### src/rtl/n64_pkg.sv
// Shared types and field positions for the N64 controller status reply.
package n64_pkg;

  localparam int N64_RESP_BITS = 32;

  typedef enum logic [2:0] {
    IDLE,
    WAIT_EDGE,
    SAMPLE,
    WAIT_HIGH,
    STOP,
    DONE,
    ERROR,
    HOLD
  } rx_state_e;

  localparam int BTN_A     = 31;
  localparam int BTN_B     = 30;
  localparam int BTN_Z     = 29;
  localparam int BTN_START = 28;
  localparam int BTN_DU    = 27;
  localparam int BTN_DD    = 26;
  localparam int BTN_DL    = 25;
  localparam int BTN_DR    = 24;
  localparam int BTN_L     = 21;
  localparam int BTN_R     = 20;
  localparam int BTN_CU    = 19;
  localparam int BTN_CD    = 18;
  localparam int BTN_CL    = 17;
  localparam int BTN_CR    = 16;

  localparam int STICK_X_HI = 15;
  localparam int STICK_X_LO = 8;
  localparam int STICK_Y_HI = 7;
  localparam int STICK_Y_LO = 0;

  function automatic logic [7:0] stick_x(input logic [N64_RESP_BITS-1:0] word);
    return word[STICK_X_HI:STICK_X_LO];
  endfunction

  function automatic logic [7:0] stick_y(input logic [N64_RESP_BITS-1:0] word);
    return word[STICK_Y_HI:STICK_Y_LO];
  endfunction

endpackage

### src/rtl/n64_line_sync.sv
// Two-flop synchronizer for the N64 data line with registered edge flags.
// Flops reset high because the line idles high; edge flags lag the level by one cycle.
module n64_line_sync (
  input  logic clk,
  input  logic Reset,
  input  logic data_i,
  output logic line_o,
  output logic fall_o,
  output logic rise_o
);

  logic sync1_q, sync2_q, prev_q;
  logic fall_q, rise_q;

  always_ff @(posedge clk or negedge Reset) begin
    if (!Reset) begin
      sync1_q <= 1'b1;
      sync2_q <= 1'b1;
      prev_q  <= 1'b1;
      fall_q  <= 1'b0;
      rise_q  <= 1'b0;
    end else begin
      sync1_q <= data_i;
      sync2_q <= sync1_q;
      prev_q  <= sync2_q;
      fall_q  <= prev_q & ~sync2_q;
      rise_q  <= ~prev_q & sync2_q;
    end
  end

  assign line_o = sync2_q;
  assign fall_o = fall_q;
  assign rise_o = rise_q;

endmodule

### src/rtl/n64_response_receiver.sv
// Decodes the 32-bit N64 controller status reply plus stop bit from the data line.
//
// state     | meaning
// IDLE      | disarmed, waiting for Enable_Recieve
// WAIT_EDGE | waiting for the falling edge that starts the next bit
// SAMPLE    | counting to the mid-bit sample point
// WAIT_HIGH | bit sampled, waiting for the line to return high
// STOP      | all bits in, waiting for stop-bit fall then rise
// DONE      | reply good, publish it
// ERROR     | timeout or protocol abort, flag it
// HOLD      | frame finished, wait for enable to drop
module n64_response_receiver
  import n64_pkg::*;
#(
  parameter int SAMPLE_DELAY = 100,
  parameter int TIMEOUT      = 1000,
  parameter int NUM_BITS     = N64_RESP_BITS
) (
  input  logic                clk,
  input  logic                Reset,
  input  logic                Enable_Recieve,
  input  logic                Data_In,
  output logic [NUM_BITS-1:0] Controller_Data,
  output logic                Data_Valid,
  output logic                Frame_Error,
  output logic                Busy
);

  localparam int TW = $clog2(TIMEOUT + 1);
  localparam int CW = $clog2(NUM_BITS + 1);
  localparam logic [TW-1:0] TMAX = TW'(TIMEOUT);
  localparam logic [TW-1:0] SDLY = TW'(SAMPLE_DELAY);
  localparam logic [CW-1:0] NBITS = CW'(NUM_BITS);

  logic line, fall, rise;

  n64_line_sync u_sync (
    .clk    (clk),
    .Reset  (Reset),
    .data_i (Data_In),
    .line_o (line),
    .fall_o (fall),
    .rise_o (rise)
  );

  rx_state_e             state_q, state_d;
  logic [TW-1:0]         timer_q, timer_d, timer_inc;
  logic [CW-1:0]         bitcnt_q, bitcnt_d;
  logic [NUM_BITS-1:0]   shift_q, shift_d;
  logic                  stop_fell_q, stop_fell_d;
  logic [NUM_BITS-1:0]   data_q;
  logic                  valid_q, err_q;
  logic                  timeout;

  assign timer_inc = (timer_q == TMAX) ? timer_q : timer_q + 1'b1;
  assign timeout   = (timer_q == TMAX);

  always_comb begin
    state_d     = state_q;
    timer_d     = timer_inc;
    bitcnt_d    = bitcnt_q;
    shift_d     = shift_q;
    stop_fell_d = stop_fell_q;
    case (state_q)
      IDLE: begin
        timer_d = '0;
        if (Enable_Recieve) begin
          state_d  = WAIT_EDGE;
          bitcnt_d = '0;
          shift_d  = '0;
        end
      end
      WAIT_EDGE: begin
        // Silence before the first bit just means no controller is plugged in.
        if (fall) begin
          state_d = SAMPLE;
          timer_d = '0;
        end else if (timeout && bitcnt_q != '0) begin
          state_d = ERROR;
        end
      end
      SAMPLE: begin
        if (timer_q == SDLY) begin
          shift_d  = {shift_q[NUM_BITS-2:0], line};
          bitcnt_d = bitcnt_q + 1'b1;
          state_d  = WAIT_HIGH;
        end
      end
      WAIT_HIGH: begin
        if (line) begin
          state_d     = (bitcnt_q < NBITS) ? WAIT_EDGE : STOP;
          timer_d     = '0;
          stop_fell_d = 1'b0;
        end else if (timeout) begin
          state_d = ERROR;
        end
      end
      STOP: begin
        // The rise flag lags entry into STOP, so only a rise after the stop fall counts.
        if (!stop_fell_q) begin
          if (fall) begin
            stop_fell_d = 1'b1;
            timer_d     = '0;
          end else if (timeout) begin
            state_d = ERROR;
          end
        end else if (rise) begin
          state_d = DONE;
        end else if (timeout) begin
          state_d = ERROR;
        end
      end
      DONE:    state_d = HOLD;
      ERROR:   state_d = HOLD;
      HOLD:    if (!Enable_Recieve) state_d = IDLE;
      default: state_d = IDLE;
    endcase
    if (!Enable_Recieve && state_q != DONE && state_q != ERROR) begin
      state_d = IDLE;
    end
  end

  always_ff @(posedge clk or negedge Reset) begin
    if (!Reset) begin
      state_q     <= IDLE;
      timer_q     <= '0;
      bitcnt_q    <= '0;
      shift_q     <= '0;
      stop_fell_q <= 1'b0;
      data_q      <= '0;
      valid_q     <= 1'b0;
      err_q       <= 1'b0;
    end else begin
      state_q     <= state_d;
      timer_q     <= timer_d;
      bitcnt_q    <= bitcnt_d;
      shift_q     <= shift_d;
      stop_fell_q <= stop_fell_d;
      valid_q     <= (state_q == DONE);
      err_q       <= (state_q == ERROR);
      if (state_q == DONE) data_q <= shift_q;
    end
  end

  assign Controller_Data = data_q;
  assign Data_Valid      = valid_q;
  assign Frame_Error     = err_q;
  assign Busy = (state_q == SAMPLE) || (state_q == WAIT_HIGH) || (state_q == STOP) ||
                (state_q == WAIT_EDGE && bitcnt_q != '0);

endmodule

### config.mk
export PLATFORM = asap7
export DESIGN_NAME = n64_response_receiver
export DESIGN_NICKNAME = d
export VERILOG_FILES = /design/src/rtl/n64_pkg.sv /design/src/rtl/n64_line_sync.sv /design/src/rtl/n64_response_receiver.sv
export SDC_FILE = /design/constraint.sdc
export NUM_CORES = 1
export LEC_CHECK = 0
export BUFFER_PORTS_ARGS = -buffer_cell BUFx4_ASAP7_75t_R
export CAP_MARGIN = 20
export CORE_MARGIN = 1.2
export CORE_UTILIZATION = 45
export CORNER = TC
export DETAILED_ROUTE_END_ITERATION = 8
export GPL_ROUTABILITY_DRIVEN = 0
export PLACE_DENSITY = 0.75
export SYNTH_ARGS = -nofsm -noshare
export SYNTH_HDL_FRONTEND = slang
export SYNTH_SLANG_ARGS = --single-unit
### constraint.sdc
# times in ps, capacitances in fF
create_clock -name clk -period 770 [get_ports clk]
set_clock_uncertainty 15 [all_clocks]
set_input_delay 38.5 -clock clk [delete_from_list [all_inputs] [get_ports clk]]
set_output_delay 38.5 -clock clk [all_outputs]
set_load 5 [all_outputs]
After elaboration in Yosys (flattened, before gate mapping)
Index checks and enable logic that the tools add are counted.

Input bits: 4. Flip-flop bits (word level): 91. Output and inout port bits: 35. Word-level logic and storage cells: 83.

Mux-type cells: 28. Magnitude comparators: 1. Eq/ne operators: 19. Add/subtract/negate cells: 2. Reductions and logical operators: 16. Bitwise gates (word level): 4.

Operators with widths (count): 32-bit two-way mux (2); 32-bit one-hot mux with 2 select lines (1); 10-bit two-way mux (4); 10-bit one-hot mux with 4 select lines (1); 3-bit two-way mux (12); 3-bit one-hot mux with 7 select lines (1); 3-bit != test (second input constant) (5); 3-bit == test (second input constant) (4); 6-bit two-way mux (2); 6-bit one-hot mux with 2 select lines (1); 10-bit by 1-bit adder with 10-bit output (second input constant) (1); 10-bit == test (second input constant) (1); 10-bit by 7-bit == test with 1-bit output (second input constant) (1); 6-bit by 1-bit adder with 6-bit output (second input constant) (1); 3-bit by 2-bit == test with 1-bit output (second input constant) (2); 6-bit < comparator (second input constant) (1); 6-bit nonzero test (1); 5-bit AND reduction (1); 1-bit logical AND (4); 2-bit != test (second input constant) (2); 4-bit by 3-bit != test with 1-bit output (second input constant) (1); 4-bit != test (second input constant) (1); 2-bit nonzero test (2); 3-bit by 1-bit == test with 1-bit output (second input constant) (1); other kinds (11) (17).

Depth between registers and ports, before layout
Gate-level depths: netlist of run 1.

Word-level depth: 6. Mapped depth: 7. Mapped depth without buffers: 5.

Modules after synthesis
Synthesis of run 1 repeated with hierarchy kept, for this count alone.

Cell total of the unflattened synthesis: 370. Area, all modules: 61.396 um^2.

Modules (own cells, without submodules): n64_response_receiver (area an instance 59.005 um^2, sequential area each 32.601 um^2, cells each 358, instances 1); n64_line_sync (area an instance 2.391 um^2, sequential area each 1.895 um^2, cells each 12, instances 1).

Worst setup path after synthesis of run 1
No wires, ideal clock.

Kind: register to register. Start: register timer_q[0]. End: register timer_q[9]. Setup slack: 469.6 ps. Stages on the path, launching flop included: 7. Data arrival time: 266.7 ps. Period minus slack after synthesis: 300.4 ps. Setup time: 18.7 ps. Required time: 736.3 ps. Cells stage by stage: DFFASRHQNx1 BUFx6f OR5x1 OR3x1 OR3x1 XOR2x2 AND2x4.

Word-level cells in the longest chain between the ends: 5. Elaborated cells between the ends (all ways): 7. Classes of those cells: 1 x add/sub; 1 x eq/ne; 5 x mux.

Ends and longest elaborated chain: start: declaration (RTL line n64_response_receiver.sv:47) `logic [TW-1:0] timer_q, timer_d, timer_inc;`; start signal: assignment (RTL line n64_response_receiver.sv:135) `timer_q <= timer_d;`; 10-bit by 1-bit adder with 10-bit output or 10-bit == test (tied branches) (RTL line n64_response_receiver.sv:55) `assign timer_inc = (timer_q == TMAX) ? timer_q : timer_q + 1'b1;`; 10-bit two-way mux * (RTL line n64_response_receiver.sv:55); 10-bit two-way mux (RTL line n64_response_receiver.sv:75, n64_response_receiver.sv:101); 10-bit two-way mux (RTL line n64_response_receiver.sv:100) `if (!stop_fell_q) begin`; 10-bit one-hot mux with 4 select lines * (RTL line n64_response_receiver.sv:64) `case (state_q)`; net timer_d[9] (RTL line n64_response_receiver.sv:47).

The timed path passes the listed nets; every way through them passes the cells marked *. A chain may end at the register's enable or synchronous reset.

Final worst setup path of run 1
Start: register state_q[0]. End: register data_q[28] (netlist: Controller_Data[28]).

Word-level cells in the longest chain between the ends: 1.

Ends and longest elaborated chain: start: declaration (RTL line n64_response_receiver.sv:46) `rx_state_e state_q, state_d;`; start signal: assignment (RTL line n64_response_receiver.sv:134) `state_q <= state_d;`; 3-bit == test (RTL line n64_response_receiver.sv:141) `if (state_q == DONE) data_q <= shift_q;`; end signal: assignment (RTL line n64_response_receiver.sv:141); end: declaration (RTL line n64_response_receiver.sv:51) `logic [NUM_BITS-1:0] data_q;`.

No other way between the ends.

==> impl_metrics.yaml, run 1 <==
global_routing:
  grt_pass1_vias: 3416
  grt_max_degree: 71
  overflow: 0
  grt_pass1_wl_microns: 1590
  grt_use_total_pct: 6.14
timing:
  fmax_mhz: 2450
  finalCriticalPeriod_ps: 407
  setup_tns_ps: 0
  worst_pin_slew_ps: 239
  rsz0062_at_grt: "no"
  slew_viol_final: 0
  slew_headroom_pct: 25.3
  final_hold_viol_count: 0
  setup_viol: 0
  fin_crit_sh_pct: 52.9
floorplanning:
  core_sq_um: 132
  die_area_sq_um: 198
  pin_count: 39
  die_w_microns: 14.1
  std_cell_rows: 42
  fp.dieH_microns: 14.1
  start_util_pct: 46.5
finish:
  syn_to_final_growth_pct: 16.9
  num_antenna_cells: 0
  stdcell_count: 579
  nets: 495
  drive_gt1_share_pct: 25.1
pwr:
  irDropWorstVdd_mv: 2.31
  powerDensity_nw_per_um2: 6860
  leakagePower_uw: 0.0440
  power.total_uw: 491
setup_path:
  critical_path_arrival_ps: 439
  critical_path_class: "flip-flop to flip-flop"
  worstPathRequired_ps: 801
  cp-end-kind: "flip-flop"
  cp-start-kind: "flip-flop"
  crit_fanout: 65
detailed_routing:
  drt_iter0_drc: 149
  dr.pass1.iters: 4
  wl_per_cell_microns: 1.64
  drcViolationCount: 0
  vias: 3728
  wirelength_microns: 950
  viasPerCell: 6.44
  ant_nets: 0
clocking:
  clk_pin_slew_ps: 26
  cts_buffer_depth: 2
  cts_tree: "done"
  numCtsBuffers: 9
  cts_root_buffer: "BUFx4"
  ctsHtreeMaxLevel: 3
  cts_setup_buffers: 0
  cts_sinks: 91
  clk_latency_ps: 65
min_path:
  min-delay-path-class: "input port to async pin"
yosys:
  synth_seq_cells: 91
  ys_warn_count: 1
  syn_area_sq_um: 61.2
  synth_top_flop_cell: "DFFASRHQNx1"
  seq_area_frac_synth_pct: 56.3
  synth_cell_type_count: 34
  syn_inst: 364
  postSynth.asyncResetShare_pct: 100
  synth_area_per_cell_sq_um: 0.168
placement:
  dp.cells: 559
  place_hpwl_microns: 639
  port_buffers: 38
job:
  cap_violations: 0
status:
  status: "finished clean"
-- worst paths after layout --
path | startpoint | to | slack [ps] | cells after the start
worst max-delay path | state_q[0] | Controller_Data[28] | 363 | 4
min in group clk | Data_In | u_sync.sync1_q | 14 | 4
worst max register to register | state_q[0] | Controller_Data[28] | 363 | 4
worst min register to register | u_sync.sync1_q | u_sync.line_o | 32 | 1
worst min-delay path | Reset | Controller_Data[14] | 13 | 3
max in group asynchronous | Reset | u_sync.prev_q | 600 | 4
-- cell type report --
cell class	count	area, sq um
clock inverters	3	0.248
well taps	84	2.45
clock buffers	12	1.40
flip-flops and latches	91	34.5
multi-input cells	206	22.5
repair buffers	46	4.51
inverters	46	2.01
fillers	654	60.1
tie cells	91	3.98
-- synth_stat cells (5+ instances only) --
master / n / area share, %
AO21x1: 10 / 1.4
AOI21x1: 6 / 1.1
AND3x1: 15 / 2.1
BUFx3: 6 / 0.86
DFFASRHQNx1: 91 / 56
OA21x2: 39 / 6.5
BUFx2: 10 / 1.2
NAND2x1: 41 / 5.9
OAI22x1: 32 / 7.6
NOR2x1: 7 / 1.0
OA211x2: 6 / 1.1
OR3x1: 9 / 1.3
INVx1: 46 / 3.3
OR2x2: 5 / 0.71
AND2x2: 5 / 0.71
-- per-layer routing --
layer / track usage [%] / vias up / routed length [microns] / share of wire [%]
M4: 2.20 / 29 / 67 / 7.1
M7: 0 / - / 0 / 0
M2: 14.3 / 2144 / 378 / 40
M6: 0 / 0 / 0 / 0
M5: 1.90 / 0 / 24 / 2.5
M3: 11.9 / 158 / 480 / 51
M1: - / 1397 / - / -
-- stage by stage --
stage | cell area, sq um | utilization, % | hold slack, ps | setup WS, ps
final | 71.6 | 54.4 | 12.5 | 363
after detailed placement | 69.6 | 52.8 | 33.1 | 382
after floorplan | 65.2 | - | -3.17 | 470
after global routing | 71.6 | 54.4 | 9.57 | 364
after CTS | 71.5 | 54.3 | 4.24 | 378
after global placement | 69.6 | 52.8 | 32.0 | 389
-- logic make-up after synthesis --
group / after synthesis / synth area share, %
xor+xnor: 3 / 0.786
other cells: 1 / 0.0714
flops: 91 / 56.3
compound gates: 106 / 21.1
simple gates: 97 / 14.9
buf+inv: 66 / 6.86
-- registers in the layout, indices dropped and copies added, names as in the netlist --
register         cells
Controller_Data     32
Data_Valid           1
Frame_Error          1
bitcnt_q             6
shift_q             32
state_q              3
stop_fell_q          1
timer_q             10
u_sync.fall_o        1
u_sync.line_o        1
u_sync.prev_q        1
u_sync.rise_o        1
u_sync.sync1_q       1
-- timing repair --
action                                  4_1_cts  5_1_grt
hold buffers                                  4        1
gates resized for setup                       0        0
endpoints found under the setup margin        0        0
hold endpoints to repair                     68        1
-- power breakdown --
part / leakage (uW) / switching (uW) / internal [uW]
combinational: 0.0277 / 130 / 107
clock: 0.00204 / 45.3 / 35.1
sequential: 0.0143 / 22.2 / 152
-- critical path, cell delays in order (launching register included) --
cell         delay, ps
DFFASRHQNx1        110
INVx1               57
AND3x1              36
BUFx3               68
OA21x2              51
-- layout by cell type, fill, tap and decap left out --
| cell type | n |
|---|---|
| INVx3 | 2 |
| OR5x1 | 3 |
| NAND2x1 | 41 |
| OA21x2 | 39 |
| AO32x1 | 1 |
| AO21x1 | 10 |
| AOI211x1 | 1 |
| BUFx4 | 47 |
| XOR2x2 | 3 |
| INVx5 | 1 |
| AOI21x1 | 6 |
| OAI22x1 | 32 |
| AND2x4 | 1 |
| AND5x1 | 2 |
| BUFx10 | 2 |
| OR3x1 | 9 |
| AOI22x1 | 3 |
| NAND3x1 | 1 |
| AND3x1 | 15 |
| AO31x2 | 1 |
| AO22x1 | 1 |
| OR2x2 | 5 |
| TIEHIx1 | 91 |
| OAI21x1 | 4 |
| NOR2x1 | 7 |
| DFFASRHQNx1 | 91 |
| BUFx3 | 3 |
| BUFx2 | 6 |
| OA211x2 | 6 |
| NOR3x1 | 2 |
| AND2x2 | 5 |
| INVx1 | 46 |
| AND4x1 | 3 |
| AND3x4 | 1 |
| OA31x2 | 2 |
| OR4x1 | 2 |
Power figures use the tool's default switching activity.
==> run 2: changes to the inputs <==
--- a/config.mk
+++ b/config.mk
@@ -12,7 +12,7 @@
 export CORNER = TC
 export DETAILED_ROUTE_END_ITERATION = 8
 export GPL_ROUTABILITY_DRIVEN = 0
-export PLACE_DENSITY = 0.75
+export PLACE_DENSITY = 0.77
 export SYNTH_ARGS = -nofsm -noshare
 export SYNTH_HDL_FRONTEND = slang
 export SYNTH_SLANG_ARGS = --single-unit
==> constraint.sdc (replaced) <==
# times in ps, capacitances in fF
create_clock -name clk -period 370 [get_ports clk]
set_clock_uncertainty 15 [all_clocks]
set_input_delay 18.5 -clock clk [delete_from_list [all_inputs] [get_ports clk]]
set_output_delay 18.5 -clock clk [all_outputs]
set_load 5 [all_outputs]
==> impl_metrics.yaml, run 2 (same netlist as run 1, synthesis figures left out) <==
status:
  status: "finished clean"
setup_path:
  path_cells: "AND4x1 > AND3x1 > OAI21x1 > AO21x1 > BUFx4"
  cp-start-kind: "flip-flop"
  cp-end-kind: "primary output"
  critical_path_arrival_ps: 289
  slowest_stage: "DFFASRHQNx1"
  regToRegSetupSlack_ps: 51
  r2r_end: "timer_q[9]"
  reg2reg_depth: 5
  critical_path_class: "flip-flop to primary output"
  crit_fanout: 6
  cpPeakStageDelay_ps: 84
  reg2reg_from: "timer_q[0]"
  worstPathRequired_ps: 337
global_routing:
  grt_pass1_wl_microns: 1630
  overflow: 0
  grt.busiest_layer: "M2"
  grt_use_total_pct: 6.37
  use_m2_pct: 14.6
  grt_util_m4_pct: 1.83
  grt.m3_usage_pct: 12.6
  grt_pass1_vias: 3441
  grt_max_degree: 69
finish:
  drive_gt1_share_pct: 26.8
  most-common-layout-cells: "DFFASRHQNx1, TIEHIx1, BUFx4"
  num_antenna_cells: 0
  fillers: 674
  nets: 506
  finalInstanceArea_sq_um: 73.0
  stdcell_count: 591
  syn_to_final_growth_pct: 19.2
pwr:
  irDropWorstVdd_mv: 4.66
  powerDensity_nw_per_um2: 14300
  leakagePower_uw: 0.0463
  power.total_uw: 1040
clocking:
  clk_pin_slew_ps: 27
  cts_root_buffer: "BUFx4"
  cts_tree: "done"
  cts_sinks: 91
  clk_latency_ps: 65
  cts_buffer_depth: 2
  hold_buffers: 9
  ctsHtreeMaxLevel: 3
  numCtsBuffers: 9
  cts_setup_buffers: 0
floorplanning:
  core_sq_um: 132
  fp.dieH_microns: 14.1
  die_area_sq_um: 198
  start_util_pct: 46.5
  pin_count: 39
  std_cell_rows: 42
  die_w_microns: 14.1
detailed_routing:
  wl_m4_microns: 87
  drcViolationCount: 0
  wirelength_microns: 991
  ant_nets: 0
  wl_m2_microns: 372
  drt_iter0_drc: 102
  m3WireLength_microns: 504
  dr.pass1.iters: 2
  vias: 3843
  viasPerCell: 6.50
  wl_per_cell_microns: 1.68
timing:
  setup_tns_ps: 0
  final_hold_viol_count: 0
  rsz0062_at_grt: "no"
  slew_headroom_pct: 49.9
  slew_viol_final: 0
  setup_viol: 0
  worst_pin_slew_ps: 160
  fmax_mhz: 3100
  finalCriticalPeriod_ps: 322
  fin_crit_sh_pct: 87.1
placement:
  place_hpwl_microns: 671
  placed_cell_area_sq_um: 70.4
  dp.cells: 566
  port_buffers: 38
min_path:
  min-delay-path-class: "input port to async pin"
job:
  cap_violations: 0
## run 2: how the worst max path moves through the flow
stage / cells after the start / endpoint / slack [ps] / start
2_1_floorplan: 6 / timer_q[9] / 70 / timer_q[0]
3_3_place_gp: 5 / timer_q[9] / 63 / timer_q[0]
3_5_place_dp: 5 / timer_q[9] / 58 / timer_q[0]
4_1_cts: 5 / Busy / 47 / bitcnt_q[0]
5_1_grt: 5 / Busy / 37 / bitcnt_q[0]
6_report: 5 / Busy / 48 / bitcnt_q[0]
## run 2: cell type report
type	count	area [sq um]	share of cell area [%]
Tap cell	84	2.45	3.36
Multi-Input combinational cell	206	22.5	30.8
Inverter	46	2.01	2.76
Sequential cell	91	34.5	47.3
Timing Repair Buffer	57	5.69	7.79
Clock inverter	4	0.379	0.519
Tie cell	91	3.98	5.45
Clock buffer	12	1.47	2.02
## run 2: metrics by stage
| step | utilization (%) | worst slack [ps] | hold slack, ps |
|---|---|---|---|
| after floorplan | - | 69.6 | -23.2 |
| after global placement | 53.4 | 63.1 | 16.0 |
| after detailed placement | 53.4 | 58.3 | 16.1 |
| after CTS | 55.4 | 46.7 | 5.96 |
| after global routing | 55.4 | 36.7 | 5.78 |
| final | 55.4 | 47.6 | 7.81 |
## run 2: routing by layer
| metal | vias up | share of wire [%] |
|---|---|---|
| M1 | 1420 | - |
| M2 | 2181 | 38 |
| M3 | 208 | 51 |
| M4 | 34 | 8.8 |
| M5 | 0 | 2.6 |
| M6 | 0 | 0 |
| M7 | - | 0 |
## run 2: power by group
part	switching, uW	internal [uW]	total [uW]
Combinational	285	231	516
Clock	99.5	79.2	179
Sequential	33.8	315	349
## run 2: worst max-delay path: cells and delay by family, from the launching register on
family / cells / cell delay [ps]
DFF: 1 / 84
and+or+nand+nor: 2 / 72
AOI/OAI and AO/OA: 2 / 36
buffers and inverters: 1 / 31
==> run 3: changes to the inputs <==
--- a/config.mk
+++ b/config.mk
@@ -8,11 +8,11 @@
 export BUFFER_PORTS_ARGS = -buffer_cell BUFx4_ASAP7_75t_R
 export CAP_MARGIN = 20
 export CORE_MARGIN = 1.2
-export CORE_UTILIZATION = 45
+export CORE_UTILIZATION = 30
 export CORNER = TC
 export DETAILED_ROUTE_END_ITERATION = 8
 export GPL_ROUTABILITY_DRIVEN = 0
-export PLACE_DENSITY = 0.77
+export PLACE_DENSITY = 0.59
 export SYNTH_ARGS = -nofsm -noshare
 export SYNTH_HDL_FRONTEND = slang
 export SYNTH_SLANG_ARGS = --single-unit
==> impl_metrics.yaml, run 3 (same netlist as run 1, synthesis figures left out) <==
status:
  status: "finished clean"
detailed_routing:
  m3WireLength_microns: 478
  vias: 3753
  viasPerCell: 6.14
  wl_m2_microns: 439
  drcViolationCount: 0
  ant_nets: 0
  dr.pass1.iters: 3
  wl_m4_microns: 66
  wl_per_cell_microns: 1.65
  drt_iter0_drc: 80
  wirelength_microns: 1010
pwr:
  power.total_uw: 1020
  power_frac_comb_pct: 50.3
  leakagePower_uw: 0.0457
  p_seq_share_pct: 34.4
  clockPowerShare_pct: 15.3
  p_int_uw: 606
  powerDensity_nw_per_um2: 13900
  irDropWorstVdd_mv: 3.06
  net-switching-power_uw: 415
  netSwitchingFraction_pct: 40.6
finish:
  most-common-layout-cells: "DFFASRHQNx1, TIEHIx1, BUFx4"
  syn_to_final_growth_pct: 19.6
  fin_util_pct: 36.7
  num_antenna_cells: 0
  nets: 507
  drive_gt1_share_pct: 26.8
floorplanning:
  std_cell_rows: 52
  die_w_microns: 16.7
  core_sq_um: 199
  pin_count: 39
  die_area_sq_um: 278
  fp.dieH_microns: 16.7
  start_util_pct: 30.7
clocking:
  ctsHtreeMaxLevel: 3
  numCtsBuffers: 9
  cts_sinks: 91
  cts_setup_buffers: 0
  cts_root_buffer: "BUFx4"
  cts_buffer_depth: 2
  clk_pin_slew_ps: 26
  cts_tree: "done"
  clk_latency_ps: 66
timing:
  slew_headroom_pct: 24.0
  final_hold_viol_count: 0
  finalCriticalPeriod_ps: 325
  whs_ps: 7.06
  worst_pin_slew_ps: 243
  setup_viol: 0
  rsz0062_at_grt: "no"
  slew_viol_final: 0
  setup_tns_ps: 0
  fmax_mhz: 3080
  fin_crit_sh_pct: 87.8
job:
  cap_violations: 0
setup_path:
  path_delay_family: "flip-flops"
  critical_path_arrival_ps: 291
  cpPeakStageDelay_ps: 91
  path_cells: "BUFx3 > NAND2x1 > NOR2x1 > AO21x1 > BUFx4"
  slowest_stage: "DFFASRHQNx1"
  cp-start-kind: "flip-flop"
  critical_path_class: "flip-flop to primary output"
  cp-end-kind: "primary output"
  crit_fanout: 8
  cp_num_buf_inv: 2
  worstPathRequired_ps: 337
global_routing:
  grt_use_total_pct: 4.62
  grt_pass1_vias: 3419
  grt_max_degree: 66
  grt_pass1_wl_microns: 1680
  overflow: 0
min_path:
  min-delay-path-class: "input port to flip-flop"
placement:
  place_hpwl_microns: 682
  port_buffers: 38
-- run 3: cell types whose count changed in the layout (fill, tap and decap cells not counted) --
cell    previous run  this run
BUFx10             1         0
BUFx2              8        11
BUFx3              7         6
BUFx6f             3         4
BUFx8              3         1
INVx3              0         2
INVx5              2         0
-- run 3: metrics by stage --
step | instances | worst slack [ps] | instance area [sq um]
after floorplan | 454 | 69.6 | 65.2
after global placement | 586 | 60.3 | 71.0
after detailed placement | 586 | 56.8 | 71.0
after CTS | 610 | 45.0 | 73.1
after global routing | 611 | 34.0 | 73.2
final | 611 | 45.1 | 73.2
-- run 3: worst register-to-register path, stage delays in order (launching register included) --
cell and delay [ps]:
DFFASRHQNx1 91, INVx1 48, AND3x1 38, BUFx6f 43, OA21x2 70
-- run 3: power groups by stage --
stage | clock network (uW) | registers (uW) | logic, uW
after global placement | 0 | 358 | 512
after CTS | 161 | 351 | 519
after floorplan | 0 | 348 | 407
final | 156 | 351 | 514
after detailed placement | 0 | 359 | 515
after global routing | 170 | 355 | 538
-- run 3: final timing paths --
path | start | to | slack (ps) | cells past startpoint
max | state_q[0] | Busy | 45 | 5
min | Enable_Recieve | state_q[0] | 7 | 4
max reg2reg | state_q[0] | Controller_Data[7] | 48 | 4
min reg2reg | u_sync.sync1_q | u_sync.line_o | 31 | 1
max in group asynchronous | Reset | u_sync.fall_o | 218 | 6
min in group asynchronous | Reset | shift_q[12] | 18 | 6
-- run 3: layout make-up --
type / count / area, sq um
clock buffer: 11 / 1.17
timing repair buffer: 58 / 5.72
tie: 91 / 3.98
tap: 104 / 3.03
sequential: 91 / 34.5
multi-input combinational: 206 / 22.5
inverter: 46 / 2.01
clock inverter: 4 / 0.321
fill: 951 / 126
-- run 3: per-layer routing --
metal | part of all wire, % | GRT usage [%] | up-vias
M3 | 47 | 8.40 | 146
M2 | 44 | 11.3 | 2157
M7 | 0 | 0 | -
M4 | 6.5 | 1.56 | 29
M1 | - | - | 1421
M5 | 2.4 | 1.56 | 0
M6 | 0 | 0 | 0
-- run 3: repair_timing --
item	in CTS	in global routing
hold buffers	9	1
endpoints found under the setup margin	0	0
hold endpoints to repair	59	1
gates resized for setup	0	0
